File: config.mk
export PLATFORM = ihp-sg13g2
export DESIGN_NAME = pc_sequencer_flat
export DESIGN_NICKNAME = d
export VERILOG_FILES = /design/src/rtl/gpu_pkg.sv /design/src/rtl/pc_sequencer_if.sv /design/src/rtl/pc_branch_cond.sv /design/src/rtl/pc_sequencer.sv /design/src/flat_wrapper.sv
export SDC_FILE = /design/constraint.sdc
export NUM_CORES = 1
export LEC_CHECK = 0
export ABC_AREA = 1
export BUFFER_PORTS_ARGS = -buffer_cell sg13g2_buf_2
export CAP_MARGIN = 20
export CORE_MARGIN = 22
export CORE_UTILIZATION = 35
export CTS_CLUSTER_SIZE = 6
export DETAILED_ROUTE_END_ITERATION = 8
export PLACE_DENSITY = 0.61
export SYNTH_ARGS = -nofsm -noshare
export SYNTH_HDL_FRONTEND = slang
export SYNTH_SLANG_ARGS = --single-unit
export TNS_END_PERCENT = 30
File: constraint.sdc
create_clock -name CLK -period 2.1 [get_ports CLK]
set_input_delay 0.63 -clock CLK [delete_from_list [all_inputs] [get_ports CLK]]
set_output_delay 0.63 -clock CLK [all_outputs]
set_load 0.02 [all_outputs]
File: src/rtl/gpu_pkg.sv
// Shared TinyGPU types and constants: sequencer states and NZP flag layout.
package gpu_pkg;

    typedef enum logic [1:0] {
        IDLE  = 2'd0,
        FETCH = 2'd1,
        EXEC  = 2'd2,
        DONE  = 2'd3
    } pc_state_t;

    localparam int unsigned NZP_BITS = 3;
    localparam int unsigned NZP_N    = 2;
    localparam int unsigned NZP_Z    = 1;
    localparam int unsigned NZP_P    = 0;

    // Flag register comes out of reset reporting "zero".
    localparam logic [NZP_BITS-1:0] NZP_RESET = 3'b010;

endpackage

File: src/rtl/pc_sequencer_if.sv
// Fetch handshake plus decoder/flag-register inputs seen by the PC sequencer.
interface pc_sequencer_if
    import gpu_pkg::*;
#(
    parameter int unsigned ADDR_BITS = 8
);

    logic                 FetchReq;
    logic [ADDR_BITS-1:0] FetchAddr;
    logic                 FetchAck;
    logic                 Commit;
    logic                 PCMux;
    logic [NZP_BITS-1:0]  DecodedNZP;
    logic [ADDR_BITS-1:0] DecodedImm;
    logic                 Ret;
    logic [NZP_BITS-1:0]  NZPIn;

    modport master (
        output FetchReq, FetchAddr,
        input  FetchAck, Commit, PCMux, DecodedNZP, DecodedImm, Ret, NZPIn
    );

    modport slave (
        input  FetchReq, FetchAddr,
        output FetchAck, Commit, PCMux, DecodedNZP, DecodedImm, Ret, NZPIn
    );

endinterface

File: src/rtl/pc_branch_cond.sv
// BRnzp condition: taken when the instruction is a branch and any masked flag is set.
module pc_branch_cond
    import gpu_pkg::*;
(
    input  logic [NZP_BITS-1:0] mask_i,
    input  logic [NZP_BITS-1:0] flags_i,
    input  logic                pc_mux_i,
    output logic                taken_c_o
);

    logic hit_n;
    logic hit_z;
    logic hit_p;

    assign hit_n     = mask_i[NZP_N] & flags_i[NZP_N];
    assign hit_z     = mask_i[NZP_Z] & flags_i[NZP_Z];
    assign hit_p     = mask_i[NZP_P] & flags_i[NZP_P];
    assign taken_c_o = pc_mux_i & (hit_n | hit_z | hit_p);

endmodule

File: src/rtl/pc_sequencer.sv
// Per-thread PC sequencer: requests fetches at PC and picks branch target or PC+1 on commit.
module pc_sequencer
    import gpu_pkg::*;
#(
    parameter int unsigned          ADDR_BITS = 8,
    parameter logic [ADDR_BITS-1:0] RESET_PC  = '0,
    parameter int unsigned          CNT_BITS  = 16
)(
    input  logic                  CLK,
    input  logic                  RST,
    pc_sequencer_if.master        bus,
    input  logic                  Start,
    output logic [ADDR_BITS-1:0]  PCOut,
    output logic                  BranchTaken,
    output logic                  Busy,
    output logic                  Done,
    output logic [CNT_BITS-1:0]   InstrCount
);

    pc_state_t             state_q, state_d;
    logic [ADDR_BITS-1:0]  pc_q, pc_d;
    logic [CNT_BITS-1:0]   cnt_q, cnt_d;
    logic                  bt_q, bt_d;
    logic                  taken_c;

    pc_branch_cond u_branch_cond (
        .mask_i    (bus.DecodedNZP),
        .flags_i   (bus.NZPIn),
        .pc_mux_i  (bus.PCMux),
        .taken_c_o (taken_c)
    );

    always_ff @(posedge CLK) begin
        if (RST) begin
            state_q <= IDLE;
            pc_q    <= RESET_PC;
            cnt_q   <= '0;
            bt_q    <= 1'b0;
        end else begin
            state_q <= state_d;
            pc_q    <= pc_d;
            cnt_q   <= cnt_d;
            bt_q    <= bt_d;
        end
    end

    // Next state, next PC and saturating commit counter; RET wins over a branch.
    always_comb begin
        state_d = state_q;
        pc_d    = pc_q;
        cnt_d   = cnt_q;
        bt_d    = 1'b0;
        case (state_q)
            IDLE: begin
                if (Start) begin
                    state_d = FETCH;
                    pc_d    = RESET_PC;
                    cnt_d   = '0;
                end
            end
            FETCH: begin
                if (bus.FetchAck) begin
                    state_d = EXEC;
                end
            end
            EXEC: begin
                if (bus.Commit) begin
                    if (cnt_q != '1) begin
                        cnt_d = cnt_q + CNT_BITS'(1);
                    end
                    if (bus.Ret) begin
                        state_d = DONE;
                    end else begin
                        state_d = FETCH;
                        bt_d    = taken_c;
                        pc_d    = taken_c ? bus.DecodedImm : pc_q + ADDR_BITS'(1);
                    end
                end
            end
            DONE: begin
                state_d = DONE;
            end
            default: begin
                state_d = IDLE;
            end
        endcase
    end

    assign bus.FetchReq  = (state_q == FETCH);
    assign bus.FetchAddr = pc_q;
    assign PCOut         = pc_q;
    assign BranchTaken   = bt_q;
    assign Busy          = (state_q == FETCH) || (state_q == EXEC);
    assign Done          = (state_q == DONE);
    assign InstrCount    = cnt_q;

endmodule

File: src/flat_wrapper.sv
// flat-port wrapper written by rule: the top's interface ports become plain ports
module pc_sequencer_flat import gpu_pkg::*;
#(
    parameter int unsigned          ADDR_BITS = 8,
    parameter logic [ADDR_BITS-1:0] RESET_PC  = '0,
    parameter int unsigned          CNT_BITS  = 16
)
  (CLK, RST, Start, PCOut, BranchTaken, Busy, Done, InstrCount, bus_FetchReq, bus_FetchAddr, bus_FetchAck, bus_Commit, bus_PCMux, bus_DecodedNZP, bus_DecodedImm, bus_Ret, bus_NZPIn);
  pc_sequencer_if #(.ADDR_BITS(ADDR_BITS)) bus_i ();
  input  logic CLK;
  input  logic RST;
  input  logic Start;
  output logic [ADDR_BITS-1:0] PCOut;
  output logic BranchTaken;
  output logic Busy;
  output logic Done;
  output logic [CNT_BITS-1:0] InstrCount;
  output wire logic [$bits(bus_i.FetchReq)-1:0] bus_FetchReq;
  output wire logic [$bits(bus_i.FetchAddr)-1:0] bus_FetchAddr;
  input wire logic [$bits(bus_i.FetchAck)-1:0] bus_FetchAck;
  input wire logic [$bits(bus_i.Commit)-1:0] bus_Commit;
  input wire logic [$bits(bus_i.PCMux)-1:0] bus_PCMux;
  input wire logic [$bits(bus_i.DecodedNZP)-1:0] bus_DecodedNZP;
  input wire logic [$bits(bus_i.DecodedImm)-1:0] bus_DecodedImm;
  input wire logic [$bits(bus_i.Ret)-1:0] bus_Ret;
  input wire logic [$bits(bus_i.NZPIn)-1:0] bus_NZPIn;
  assign bus_FetchReq = bus_i.FetchReq;
  assign bus_FetchAddr = bus_i.FetchAddr;
  assign bus_i.FetchAck = bus_FetchAck;
  assign bus_i.Commit = bus_Commit;
  assign bus_i.PCMux = bus_PCMux;
  assign bus_i.DecodedNZP = bus_DecodedNZP;
  assign bus_i.DecodedImm = bus_DecodedImm;
  assign bus_i.Ret = bus_Ret;
  assign bus_i.NZPIn = bus_NZPIn;
  pc_sequencer #(.ADDR_BITS(ADDR_BITS), .RESET_PC(RESET_PC), .CNT_BITS(CNT_BITS)) u_core (.CLK(CLK), .RST(RST), .bus(bus_i), .Start(Start), .PCOut(PCOut), .BranchTaken(BranchTaken), .Busy(Busy), .Done(Done), .InstrCount(InstrCount));
endmodule
# --- Yosys cells after proc, flatten, opt, wreduce, memory -nomap -nowiden ---
# Cells that the tools add are included.
word_totals:
  reg_bits: 27
  output_inout_bits: 36
  wordCells: 44
op_classes:
  addsub: 2
  eq_ne: 9
  n_mux: 14
  n_bitwise: 8
  reduce_logical: 7
op_table:
  columns: ["operator", "n"]
  rows:
  - ["$mux 16", 3]
  - ["$mux 8", 4]
  - ["$pmux 16 s2", 1]
  - ["$add 16x1->16 const B", 1]
  - ["$ne 16x16->1 const B", 1]
  - ["$pmux 8 s2", 1]
  - ["$add 8x1->8 const B", 1]
  - ["$mux 2", 4]
  - ["$pmux 2 s4", 1]
  - ["$reduce_and 4->1", 2]
  - ["$ne 2x2->1 const B", 3]
  - ["$and 1x1->1", 4]
  - ["$eq 2x2->1 const B", 2]
  - ["$ne 2x1->1 const B", 2]
  - ["$reduce_or 4->1", 1]
  - ["$reduce_and 3->1", 1]
  - ["$eq 2x1->1 const B", 1]
  - ["$logic_not 2->1", 1]
  - ["$not 1->1", 2]
  - ["$or 1x1->1", 2]
  - ["$reduce_bool 2->1", 1]
  - ["$logic_or 1x1->1", 1]

# --- Logic depth before layout (Yosys ltp) ---
# Gate-level depths: netlist (run 1).
depth:
  word_depth: 8
  depth_mapped: 13
  ltp_nobuf: 11

# --- By module ---
# A second synthesis (run 1) with hierarchy kept.
unflattened:
  hier_cells: 261
  hier_area_um2: 3249.6
by_module_without_submodules:
  columns: ["mod", "instances", "cells_each", "area_each_um2"]
  rows:
  - ["pc_sequencer", 1, 255, 3180.6]
  - ["pc_branch_cond", 1, 6, 68.9]

# --- Least setup slack after synthesis (run 1) ---
# OpenSTA, ideal clock, no wires.
synth_path:
  kind: "register -> register"
  from: "register u_core.cnt_q[1] (netlist: u_core.InstrCount[1])"
  to: "register u_core.cnt_q[5] (netlist: u_core.InstrCount[5])"
  setup_time_ps: 118
  arrival_time_ps: 1476
  t_required_ps: 1982
  path_slack_ps: 506
  path_stages_with_launch: 14
  synth_period_minus_slack_ps: 1594
  path_cell_list: "dfrbpq_1 -> nand2_2 -> nor3_2 -> nand4_1 -> nor3_2 -> nand4_1 -> nor3_2 -> nand3_1 -> buf_4 -> nand2_2 -> inv_4 -> buf_16 -> nor2_2 -> nor2_1"
synth_via:
  elab_chain_cells: 4
synth_rtl:
  columns: ["element", "line_no", "text"]
  rows:
  - ["from (decl)", "pc_sequencer.sv:22", "logic [CNT_BITS-1:0] cnt_q, cnt_d;"]
  - ["from (signal assigned)", "pc_sequencer.sv:42", "cnt_q <= cnt_d;"]
  - ["$add 16x1->16", "pc_sequencer.sv:69", "cnt_d = cnt_q + CNT_BITS'(1);"]
  - ["$mux 16", "pc_sequencer.sv:68", "if (cnt_q != '1) begin"]
  - ["$mux 16", "pc_sequencer.sv:67", "if (bus.Commit) begin"]
  - ["$pmux 16 s2", "pc_sequencer.sv:53", "case (state_q)"]
# Several ways; a longest one is shown, not always the timed one. The select of a mux whose other input is x is not followed.
# A chain may end at the register's enable or synchronous reset.

# --- Worst setup path after layout (run 1) ---
layout_path:
  from: "register u_core.cnt_q[1] (netlist: u_core.InstrCount[1])"
  to: "register u_core.cnt_q[8] (netlist: u_core.InstrCount[8])"
# The elaborated chain is that of the path after synthesis.

==> metrics.sh, run 1 <==
DRT-TOTAL-WL_UM=6769
HOLD_CRITICAL_PATH_ENDPOINT='u_core.InstrCount[15]$_SDFFE_PP0P_'
SETUP_VIOL=0
SYNTH_TOP_AREA_SHARE_PCT=41.00
DP.FINAL_HPWL_UM=5573
SYNTHDOMINANTAREACELLTYPE='sg13g2_dfrbpq_1'
HOLD_BUFFERS=0
MAXCLOCKFREQUENCY_MHz=530.0
POST_CTS.REPAIR.SETUP_BUFFERS=0
CP_TOP_FAMILY='simple AND/OR/NAND/NOR gates'
PLACER_CONGESTION_ESTIMATE=0.5231
DR.FIRST_ITER.DRC_COUNT=134
TIMING.MAX_SLEW.REL_SLACK_PCT=87.48
POST_DRT_WL_PER_CELL_UM=20.33
GRT_USE_TOTAL_PCT=4.912
TOTAL_LENGTH_OF_ROUTED_METAL4_WIRES_UM=64
DESIGN_POWER_TOTAL_W=0.001138
WORST_SETUP_SLACK_AFTER_PLACEMENT_NS=0.2171
WORST_R2R_STARTPOINT='u_core.InstrCount[1]$_SDFFE_PP0P_'
TIMING.CRITICAL_PATH.SLOWEST_STAGE_CELL='sg13g2_dfrbpq_1'
SYNTH_SEQ_CELLS=27
OVERFLOW=0
CRITPATHMAXFANOUT=8
UNREPAIRED_SETUP_ENDPOINTS_AFTER_GLOBAL_ROUTING='no'
REPORT.FINAL.SLEW_VIOL_COUNT=0
CTS_INSERTED_BUFFERS=5
POST_SYNTH_INST_COUNT=249
IO_BUFFER_COUNT=56
CELL_CHOSEN_FOR_THE_CLOCK_ROOT='sg13g2_buf_4'
ANTENNADIODECOUNT=0
RUN_STATUS='finished, final reports clean'
DRT-METAL2-WL_UM=3772
CTS_TREE='built'
MAX_CAP_VIOLATIONS=0
WORST_PATH_LARGEST_CELL_DELAY_NS=0.22
TAPS=0
FINALHOLDVIOLCOUNT=0
CRIT_BUF_INV=2
SYNTHESIS.YOSYS.WARNINGS=1
DRC_VIOLATIONS_LEFT=0
P_LEAK_nW=323.3
POWER.IR.VDD_WORST_uV=4613
ANTENNA_VIOLATIONS_BEFORE_REPAIR=0
TIMING.FINAL.WS_SETUP_NS=0.2133
WHS_NS=0.3103
ENDPOINT_OF_THE_WORST_REGISTER_TO_REGISTER_PATH='u_core.InstrCount[8]$_SDFFE_PP0P_'
AREA_GROWTH_PCT=21.48
CLKLATENCYLATEPIN_NS=0.19
TIGHTESTPINTRANSITION_NS=0.3140
FINAL_NETS=355
SETUP_TOTAL_NEGATIVE_SLACK_NS=0
POST_SYNTH_INSTANCE_AREA_UM2=3226
FF2FF_SETUP_SLACK_NS=0.21
DRV_FANOUT=0
PLACEDCELLCOUNT=327
SYNTHDISTINCTLIBCELLS=26
SYNTH.YOSYS.SEQ_AREA_SHARE_PCT=41.00
CLOCK_TREE.BUFFER_DEPTH=2
FP-ROW-COUNT=25
POWER.DENSITY_CELL_AREA_nW_PER_UM2=290.3
FP.DIEAREA_UM2=19600
VIAS=1687
SYNTHFLOPTYPE='sg13g2_dfrbpq_1'
WORSTHOLDPATHTYPE='flop to flop'
BOUNDARYPINS=57
YOSYSMOSTFREQUENTCELL='sg13g2_nand2_1'
CTS_HTREE_LEVELS=2
FIN_CRIT_SH_PCT=89.84
SYN_AREA_PER_CELL_UM2=12.96
VIAS_IN_THE_FIRST_GLOBAL_ROUTE=1842
R2R_CELLS=12
GRT_START_MAX_NET_PINS=9
NETLIST_TOP_CELLS_COUNT='sg13g2_nand2_1 (43), sg13g2_inv_1 (30), sg13g2_nor2_1 (29)'
FINALNONFILLERCELLS=333
CRIT_PATH_END_KIND='flop'
ORDERED_LIST_OF_CELLS_ON_THE_WORST_PATH='nand2_2, nor3_2, nand4_1, nor3_2, nand4_1, nor3_2, nand3_1, buf_1, buf_1, nand3_1, nand2_1, nor2_1'
YOSYS-TOP-CELLS-AREA='sg13g2_dfrbpq_1 (41%), sg13g2_nand2_1 (9.7%), sg13g2_nand3_1 (7.3%)'
PATH_COMMON_CELL='sg13g2_nor3_2'
DRTPASS1ITERATIONS=4
CTSRESIZECOUNT=0
CHIPHEIGHT_UM=140.0
CRITPATHREQUIREDTIME_NS=2.18
DIE_W_UM=140.0
WORSTSETUPSTARTPOINTTYPE='flop'
INITIAL_CORE_UTIL_PCT=35.74
CLOCK-SKEW-FINAL_NS=0.003588
METAL3ROUTEDLENGTH_UM=2932
DRIVE_GT1_SHARE_PCT=23.12
HOLD_DEPTH=2
CLK_PIN_SLEW_WORST_PATHS_NS=0.05
COREAREA_UM2=9027
PERIOD_MINUS_SLACK_NS=1.887
ANTENNA_VIOLATING_NETS_POST_ROUTE=0
CRITPATHKIND='flop to flop'
ROUTE.DETAILED.VIAS_PER_INST=5.066
MIN-DELAY-START='u_core.InstrCount[15]$_SDFFE_PP0P_'
CLOCK_SINKS=27
TOP_SIGNAL_LAYER_USED='Metal4'
GRT_FIRST_PASS_WIRELENGTH_UM=10800
CP.ARRIVAL_NS=1.96
## final cells by class
type                            instances  area (um^2)
Timing Repair Buffer                   68        595.1
Sequential cell                        27         1323
Fill cell                             614         5108
Clock buffer                            5        72.58
Clock inverter                          1        5.443
Tie cell                               27        196.0
Inverter                               31        174.2
Multi-Input combinational cell        174         1553
## where the power goes
group	internal, W	switching [W]	total (W)
combinational	0.0000720	0.000115	0.000187
sequential	0.000730	0.0000201	0.000750
clock	0.0000897	0.000110	0.000200
total	0.000892	0.000245	0.00114
## layer usage
layer,up-vias,global-route usage (%)
Metal3,18,7.866
Metal5,-,0
Metal2,723,12.31
Metal4,0,0
Metal1,946,-
## worst reg2reg max path, stage delays in order (launching register included)
cell	delay [ns]
sg13g2_dfrbpq_1	0.22
sg13g2_nand2_2	0.10
sg13g2_nor3_2	0.10
sg13g2_nand4_1	0.22
sg13g2_nor3_2	0.15
sg13g2_nand4_1	0.20
sg13g2_nor3_2	0.14
sg13g2_nand3_1	0.13
sg13g2_buf_1	0.17
sg13g2_buf_1	0.16
sg13g2_nand3_1	0.06
sg13g2_nand2_1	0.06
sg13g2_nor2_1	0.06
## sequential cells by signal, indices dropped and copies added, names as in the netlist
| name | cells |
|---|---|
| u_core.PCOut | 8 |
| u_core.BranchTaken | 1 |
| u_core.state_q | 2 |
| u_core.InstrCount | 16 |
## placed cells by master (no fill, tap or decap), drive strengths merged, types with 3 or more instances in the layout
| master | netlist | layout |
|---|---|---|
| a21o | 3 | 3 |
| a21oi | 18 | 18 |
| buf | 16 | 73 |
| dfrbpq | 27 | 27 |
| inv | 31 | 32 |
| nand2 | 45 | 45 |
| nand2b | 11 | 11 |
| nand3 | 26 | 26 |
| nor2 | 39 | 39 |
| nor2b | 6 | 6 |
| nor3 | 8 | 8 |
| o21ai | 7 | 7 |
| tiehi | 1 | 27 |
| xor2 | 3 | 3 |
## cells by family after synthesis
group	count (synthesis)	synth area share [%]
flip-flops	27	41.00
buffers and inverters	47	10.63
XOR/XNOR	4	1.800
AO/OA/AOI/OAI	31	9.448
multiplexers	1	0.5624
AND/OR/NAND/NOR	138	36.33
other	1	0.2250
## worst max-delay path by stage
stage                                 startpoint                            endpoint  slack [ns]  cells after the start
6_report       u_core.InstrCount[1]$_SDFFE_PP0P_   u_core.InstrCount[8]$_SDFFE_PP0P_        0.21                     12
3_5_place_dp   u_core.InstrCount[1]$_SDFFE_PP0P_   u_core.InstrCount[8]$_SDFFE_PP0P_        0.22                     12
4_1_cts        u_core.InstrCount[1]$_SDFFE_PP0P_   u_core.InstrCount[8]$_SDFFE_PP0P_        0.20                     12
5_1_grt        u_core.InstrCount[1]$_SDFFE_PP0P_   u_core.InstrCount[8]$_SDFFE_PP0P_        0.01                     12
2_1_floorplan  u_core.InstrCount[1]$_SDFFE_PP0P_   u_core.InstrCount[5]$_SDFFE_PP0P_        0.51                     13
3_3_place_gp   u_core.InstrCount[1]$_SDFFE_PP0P_  u_core.InstrCount[13]$_SDFFE_PP0P_        0.31                     12
## per-stage QoR
step	instance area (um^2)	utilization (%)
after global routing	3919	43.42
after CTS	3919	43.42
after floorplan	3415	-
after global placement	3841	42.55
final	3919	43.42
after detailed placement	3841	42.55
No activity file was read; power rests on OpenSTA's default activity.
==> inputs of run 2 (changes only) <==
Settings changed: CORE_UTILIZATION 35 to 53, PLACE_DENSITY 0.61 to 0.85.
==> run 2 against run 1 <==
Die area shrank 24%; critical endpoint is now u_core.InstrCount[9]$_SDFFE_PP0P_; setup slack lost 0.010 ns; via count grew 2.5%; largest cell class unchanged; worst hold slack gained 0.0021 ns; final cell count is the same; clock-buffer cell count is the same; sequential cell count is the same.
==> metrics.sh, run 2 (synthesis gave the netlist of run 1 again) <==
CRITPATHKIND='flop to flop'
DETAILED_PLACE.AREA_UM2=3841
ANTENNA_VIOLATING_NETS_POST_ROUTE=0
CP.ARRIVAL_NS=1.98
POST_DRT_WL_PER_CELL_UM=19.95
GRT_START_MAX_NET_PINS=9
DIE_W_UM=122.0
CLKLATENCYLATEPIN_NS=0.20
DP.FINAL_HPWL_UM=5410
PERIOD_MINUS_SLACK_NS=1.897
FP-ROW-COUNT=20
TIGHTESTPINTRANSITION_NS=0.2926
COREAREA_UM2=5879
LARGEST_REG_FLOPS=16
RUN_STATUS='finished, final reports clean'
WORSTSETUPSTARTPOINTTYPE='flop'
CELL_CHOSEN_FOR_THE_CLOCK_ROOT='sg13g2_buf_4'
IO_BUFFER_COUNT=56
SETUP_TOTAL_NEGATIVE_SLACK_NS=0
TIMING.MAX_SLEW.REL_SLACK_PCT=88.33
REPORT.FINAL.SLEW_VIOL_COUNT=0
FP.DIEAREA_UM2=14890
AREA_GROWTH_PCT=21.48
FINAL_CELL_MIX='sg13g2_buf_2 (56), sg13g2_nand2_1 (43), sg13g2_inv_1 (31)'
POWER.IR.VDD_WORST_uV=2933
CLK_PIN_SLEW_WORST_PATHS_NS=0.05
CRIT_BUF_INV=2
WORSTHOLDPATHTYPE='flop to flop'
ANTENNADIODECOUNT=0
POST-ROUTE-CELL-AREA_UM2=3919
FIN_CRIT_SH_PCT=90.33
WORST_PATH_LARGEST_CELL_DELAY_NS=0.26
BOUNDARYPINS=57
MAXCLOCKFREQUENCY_MHz=527.1
PLACER_CONGESTION_ESTIMATE=0.5562
DRT-TOTAL-WL_UM=6643
TIMING.CRITICAL_PATH.SLOWEST_STAGE_CELL='sg13g2_nand4_1'
ANTENNA_VIOLATIONS_BEFORE_REPAIR=0
CTS_INSERTED_BUFFERS=5
LAYOUT_COMMONEST_CELL='sg13g2_buf_2'
CP_TOP_FAMILY='simple AND/OR/NAND/NOR gates'
GRT_FIRST_PASS_WIRELENGTH_UM=10430
DESIGN_POWER_TOTAL_W=0.001138
UNREPAIRED_SETUP_ENDPOINTS_AFTER_GLOBAL_ROUTING='no'
P_LEAK_nW=136.6
LAYOUT.FILLER_CELLS=320
INITIAL_CORE_UTIL_PCT=54.88
DRV_FANOUT=0
CRITPATHMAXFANOUT=8
CHIPHEIGHT_UM=122.0
CRITPATHREQUIREDTIME_NS=2.18
TAPS=0
ORDERED_LIST_OF_CELLS_ON_THE_WORST_PATH='nand2_2, nor3_2, nand4_1, nor3_2, nand4_1, nor3_2, nand3_1, nand2_2, inv_4, buf_1, nor2_2, nor2_1'
VIAS_IN_THE_FIRST_GLOBAL_ROUTE=1753
MAX_CAP_VIOLATIONS=0
POWER.DENSITY_CELL_AREA_nW_PER_UM2=290.5
CTS_TREE='built'
VIAS=1729
PLACEDCELLCOUNT=327
CRIT_PATH_END_KIND='flop'
CLOCK_TREE.BUFFER_DEPTH=2
DRTPASS1ITERATIONS=4
HOLD_BUFFERS=0
CLOCK_SINKS=27
POST_CTS.REPAIR.SETUP_BUFFERS=0
FINAL_NETS=355
CTS_HTREE_LEVELS=2
DRC_VIOLATIONS_LEFT=0
FF2FF_SETUP_SLACK_NS=0.20
ROUTE.DETAILED.VIAS_PER_INST=5.192
SETUP_VIOL=0
DRIVE_GT1_SHARE_PCT=23.12
CLOCK-SKEW-FINAL_NS=0.006483
PATH_COMMON_CELL='sg13g2_nor3_2'
FINALNONFILLERCELLS=333
OVERFLOW=0
GRT_USE_TOTAL_PCT=6.416
DR.FIRST_ITER.DRC_COUNT=90
FINALHOLDVIOLCOUNT=0
CTSRESIZECOUNT=0
==> run 2: cell counts in the layout (fill, tap and decap cells not counted) <==
No cell type changed its count.
==> run 2: worst paths after layout <==
path                                 startpoint                                 end  cells after the start
max           u_core.InstrCount[1]$_SDFFE_PP0P_   u_core.InstrCount[9]$_SDFFE_PP0P_                     12
min          u_core.InstrCount[15]$_SDFFE_PP0P_  u_core.InstrCount[15]$_SDFFE_PP0P_                      2
max reg2reg   u_core.InstrCount[1]$_SDFFE_PP0P_   u_core.InstrCount[9]$_SDFFE_PP0P_                     12
min reg2reg  u_core.InstrCount[15]$_SDFFE_PP0P_  u_core.InstrCount[15]$_SDFFE_PP0P_                      2
==> run 2: where the power goes <==
part           internal [W]  switching, W
clock network     0.0000897      0.000112
logic             0.0000720      0.000114
registers          0.000730     0.0000209
==> run 2: layout make-up <==
class	count	area [um^2]	share of cell area [%]
inverter	31	174.2	4.444
multi-input combinational	174	1553	39.63
clock inverter	1	5.443	0.1389
sequential	27	1323	33.75
timing repair buffer	68	595.1	15.19
tie	27	196.0	5.000
clock buffer	5	72.58	1.852
==> run 2: metal layers <==
metal / vias to the layer above / wire, um / share of wire [%] / global-route usage [%]
Metal1: 954 / - / - / -
Metal2: 730 / 3580 / 54 / 16.90
Metal3: 45 / 2885 / 43 / 9.673
Metal4: 0 / 178 / 2.7 / 0.03308
Metal5: - / 0 / 0 / 0
==> run 2: stage by stage <==
step / utilization (%) / worst slack (ns) / hold WS (ns)
final: 66.67 / 0.2030 / 0.3124
after global routing: 66.67 / 0.07055 / 0.3368
after CTS: 66.67 / 0.2195 / 0.3141
after detailed placement: 65.34 / 0.2400 / 0.2956
after global placement: 65.34 / 0.3661 / 0.2966
after floorplan: - / 0.5064 / 0.3314
==> run 2: tightest hold or removal path, stage by stage (launching register included) <==
cell             delay (ns)
sg13g2_dfrbpq_1        0.20
sg13g2_a21oi_1         0.05
sg13g2_nor2_1          0.03
==> inputs of run 3 (changes only) <==
Settings changed: CORE_ASPECT_RATIO set to 1.5, CORE_UTILIZATION 53 to 55, CTS_BUF_LIST set to sg13g2_buf_4, PLACE_DENSITY 0.85 to 0.88.
==> run 3 against run 2 <==
Via count is 2.8% lower; core utilization is 2.6 points higher; sequential share of layout area hardly changed; combinational power hardly changed; first-iteration DRC count is 26% higher; routed wire length is 1.2% lower; final cell count stayed put; clock-buffer cell count stayed put; sequential cell count stayed put; die area is 1.4% lower; critical endpoint is now u_core.InstrCount[7]$_SDFFE_PP0P_; largest cell class unchanged; highest routed layer unchanged.
==> metrics.sh, run 3 (synthesis gave the netlist of run 1 again) <==
GRT_START_MAX_NET_PINS=9
GRT_USE_TOTAL_PCT=6.349
CLK_PIN_SLEW_WORST_PATHS_NS=0.05
TIMING.MAX_SLEW.REL_SLACK_PCT=87.83
CLOCK_SINKS=27
CTS_TREE='built'
MAX_CAP_VIOLATIONS=0
ANTENNA_VIOLATING_NETS_POST_ROUTE=0
COREAREA_UM2=5661
AREA_GROWTH_PCT=21.54
CRIT_BUF_INV=2
POST_DRT_WL_PER_CELL_UM=19.71
CTS_INSERTED_BUFFERS=5
DRIVE_GT1_SHARE_PCT=23.42
CRITPATHKIND='flop to flop'
ROUTE.DETAILED.VIAS_PER_INST=5.048
TAPS=0
MAXCLOCKFREQUENCY_MHz=563.4
WORSTSETUPSTARTPOINTTYPE='flop'
CTS_HTREE_LEVELS=2
FINALNONFILLERCELLS=333
PATH_COMMON_CELL='sg13g2_nor3_2'
P_LEAK_nW=123.6
FP.DIEAREA_UM2=14680
DRTPASS1ITERATIONS=4
WORST_PATH_LARGEST_CELL_DELAY_NS=0.23
FINALHOLDVIOLCOUNT=0
ANTENNADIODECOUNT=0
CLOCK-SKEW-FINAL_NS=0.005721
DRV_FANOUT=0
HOLD_BUFFERS=0
BOUNDARYPINS=57
POST_CTS.REPAIR.SETUP_BUFFERS=0
RUN_STATUS='finished, final reports clean'
CRITPATHMAXFANOUT=8
WORSTHOLDPATHTYPE='flop to flop'
FIN_CRIT_SH_PCT=84.53
OVERFLOW=0
INITIAL_CORE_UTIL_PCT=56.99
DRT-TOTAL-WL_UM=6565
CRIT_PATH_END_KIND='flop'
CLKLATENCYLATEPIN_NS=0.20
TIMING.CRITICAL_PATH.SLOWEST_STAGE_CELL='sg13g2_dfrbpq_1'
SETUP_VIOL=0
DIE_W_UM=106.5
DP.FINAL_HPWL_UM=5390
DR.FIRST_ITER.DRC_COUNT=113
IO_BUFFER_COUNT=56
FP-ROW-COUNT=24
TIGHTESTPINTRANSITION_NS=0.3051
CLOCK_TREE.BUFFER_DEPTH=2
CRITPATHREQUIREDTIME_NS=2.17
ANTENNA_VIOLATIONS_BEFORE_REPAIR=0
LAYOUT.AREA.SEQ_UM2=1323
LARGEST_REG_FLOPS=16
CP_TOP_FAMILY='simple AND/OR/NAND/NOR gates'
PERIOD_MINUS_SLACK_NS=1.775
CP.ARRIVAL_NS=1.85
PLACER_CONGESTION_ESTIMATE=0.5780
POWER.DENSITY_CELL_AREA_nW_PER_UM2=289.9
CELL_CHOSEN_FOR_THE_CLOCK_ROOT='sg13g2_buf_4'
LAYOUT.FILLER_CELLS=304
CTSRESIZECOUNT=0
FINAL_CELL_MIX='sg13g2_buf_2 (57), sg13g2_nand2_1 (43), sg13g2_inv_1 (31)'
FINAL_NETS=355
MULTIINPUTGATEAREA_UM2=1553
GRT_FIRST_PASS_WIRELENGTH_UM=10180
LAYOUT_COMMONEST_CELL='sg13g2_buf_2'
PLACEDCELLCOUNT=327
UNREPAIRED_SETUP_ENDPOINTS_AFTER_GLOBAL_ROUTING='no'
REPORT.FINAL.SLEW_VIOL_COUNT=0
VIAS=1681
ORDERED_LIST_OF_CELLS_ON_THE_WORST_PATH='nand2_2, nor3_2, nand4_1, nor3_2, nand4_1, nor3_2, nand3_1, buf_1, buf_1, nand3_1, nand2_1, nor2_1'
VIAS_IN_THE_FIRST_GLOBAL_ROUTE=1633
SETUP_TOTAL_NEGATIVE_SLACK_NS=0
DRC_VIOLATIONS_LEFT=0
POWER.IR.VDD_WORST_uV=4278
CHIPHEIGHT_UM=137.8
run 3: cell count changes in the layout (fill, tap and decap cells not counted):
cell	before	now
sg13g2_buf_1	12	11
sg13g2_buf_2	56	57
run 3: worst paths after layout:
| path | start | to | slack, ns | cells after the start |
|---|---|---|---|---|
| worst max-delay path | u_core.InstrCount[1]$_SDFFE_PP0P_ | u_core.InstrCount[7]$_SDFFE_PP0P_ | 0.32 | 12 |
| worst max register to register | u_core.InstrCount[1]$_SDFFE_PP0P_ | u_core.InstrCount[7]$_SDFFE_PP0P_ | 0.32 | 12 |
| worst min-delay path | u_core.InstrCount[2]$_SDFFE_PP0P_ | u_core.InstrCount[2]$_SDFFE_PP0P_ | 0.32 | 2 |
| worst min register to register | u_core.InstrCount[2]$_SDFFE_PP0P_ | u_core.InstrCount[2]$_SDFFE_PP0P_ | 0.32 | 2 |
run 3: layout make-up:
class                   count  share of cell area (%)
inverters                  31                   4.442
repair buffers             68                   15.22
tie cells                  27                   4.998
multi-input cells         174                   39.61
clock buffers               5                   1.851
clock inverters             1                  0.1388
flip-flops and latches     27                   33.73
run 3: power breakdown:
| part | internal (W) | total [W] | switching (W) |
|---|---|---|---|
| logic | 0.0000721 | 0.000187 | 0.000115 |
| clock network | 0.0000896 | 0.000199 | 0.000110 |
| registers | 0.000730 | 0.000750 | 0.0000197 |
| total | 0.000892 | 0.00114 | 0.000245 |
run 3: layer usage:
metal | global-route usage (%) | share of wire [%] | wire [um] | vias up
Metal2 | 17.33 | 55 | 3596 | 692
Metal1 | - | - | - | 951
Metal4 | 0 | 3.5 | 230 | 0
Metal3 | 8.982 | 42 | 2738 | 38
Metal5 | 0 | 0 | 0 | -
run 3: worst min-delay path: stages, from the launching register on:
cell	delay [ns]
sg13g2_dfrbpq_1	0.20
sg13g2_nor2_2	0.06
sg13g2_nor2_1	0.03
run 3: stage by stage:
stage | setup WS [ns] | area [um^2] | util, % | power (W) | hold slack [ns]
detailed placement | 0.3523 | 3843 | 67.88 | 0.0009477 | 0.3069
floorplan | 0.5064 | 3415 | - | 0.0008897 | 0.3314
global placement | 0.3730 | 3843 | 67.88 | 0.0009451 | 0.2948
global route | 0.1593 | 3921 | 69.26 | 0.001180 | 0.3337
finish | 0.3249 | 3921 | 69.26 | 0.001137 | 0.3223
CTS | 0.3155 | 3921 | 69.26 | 0.001144 | 0.3238
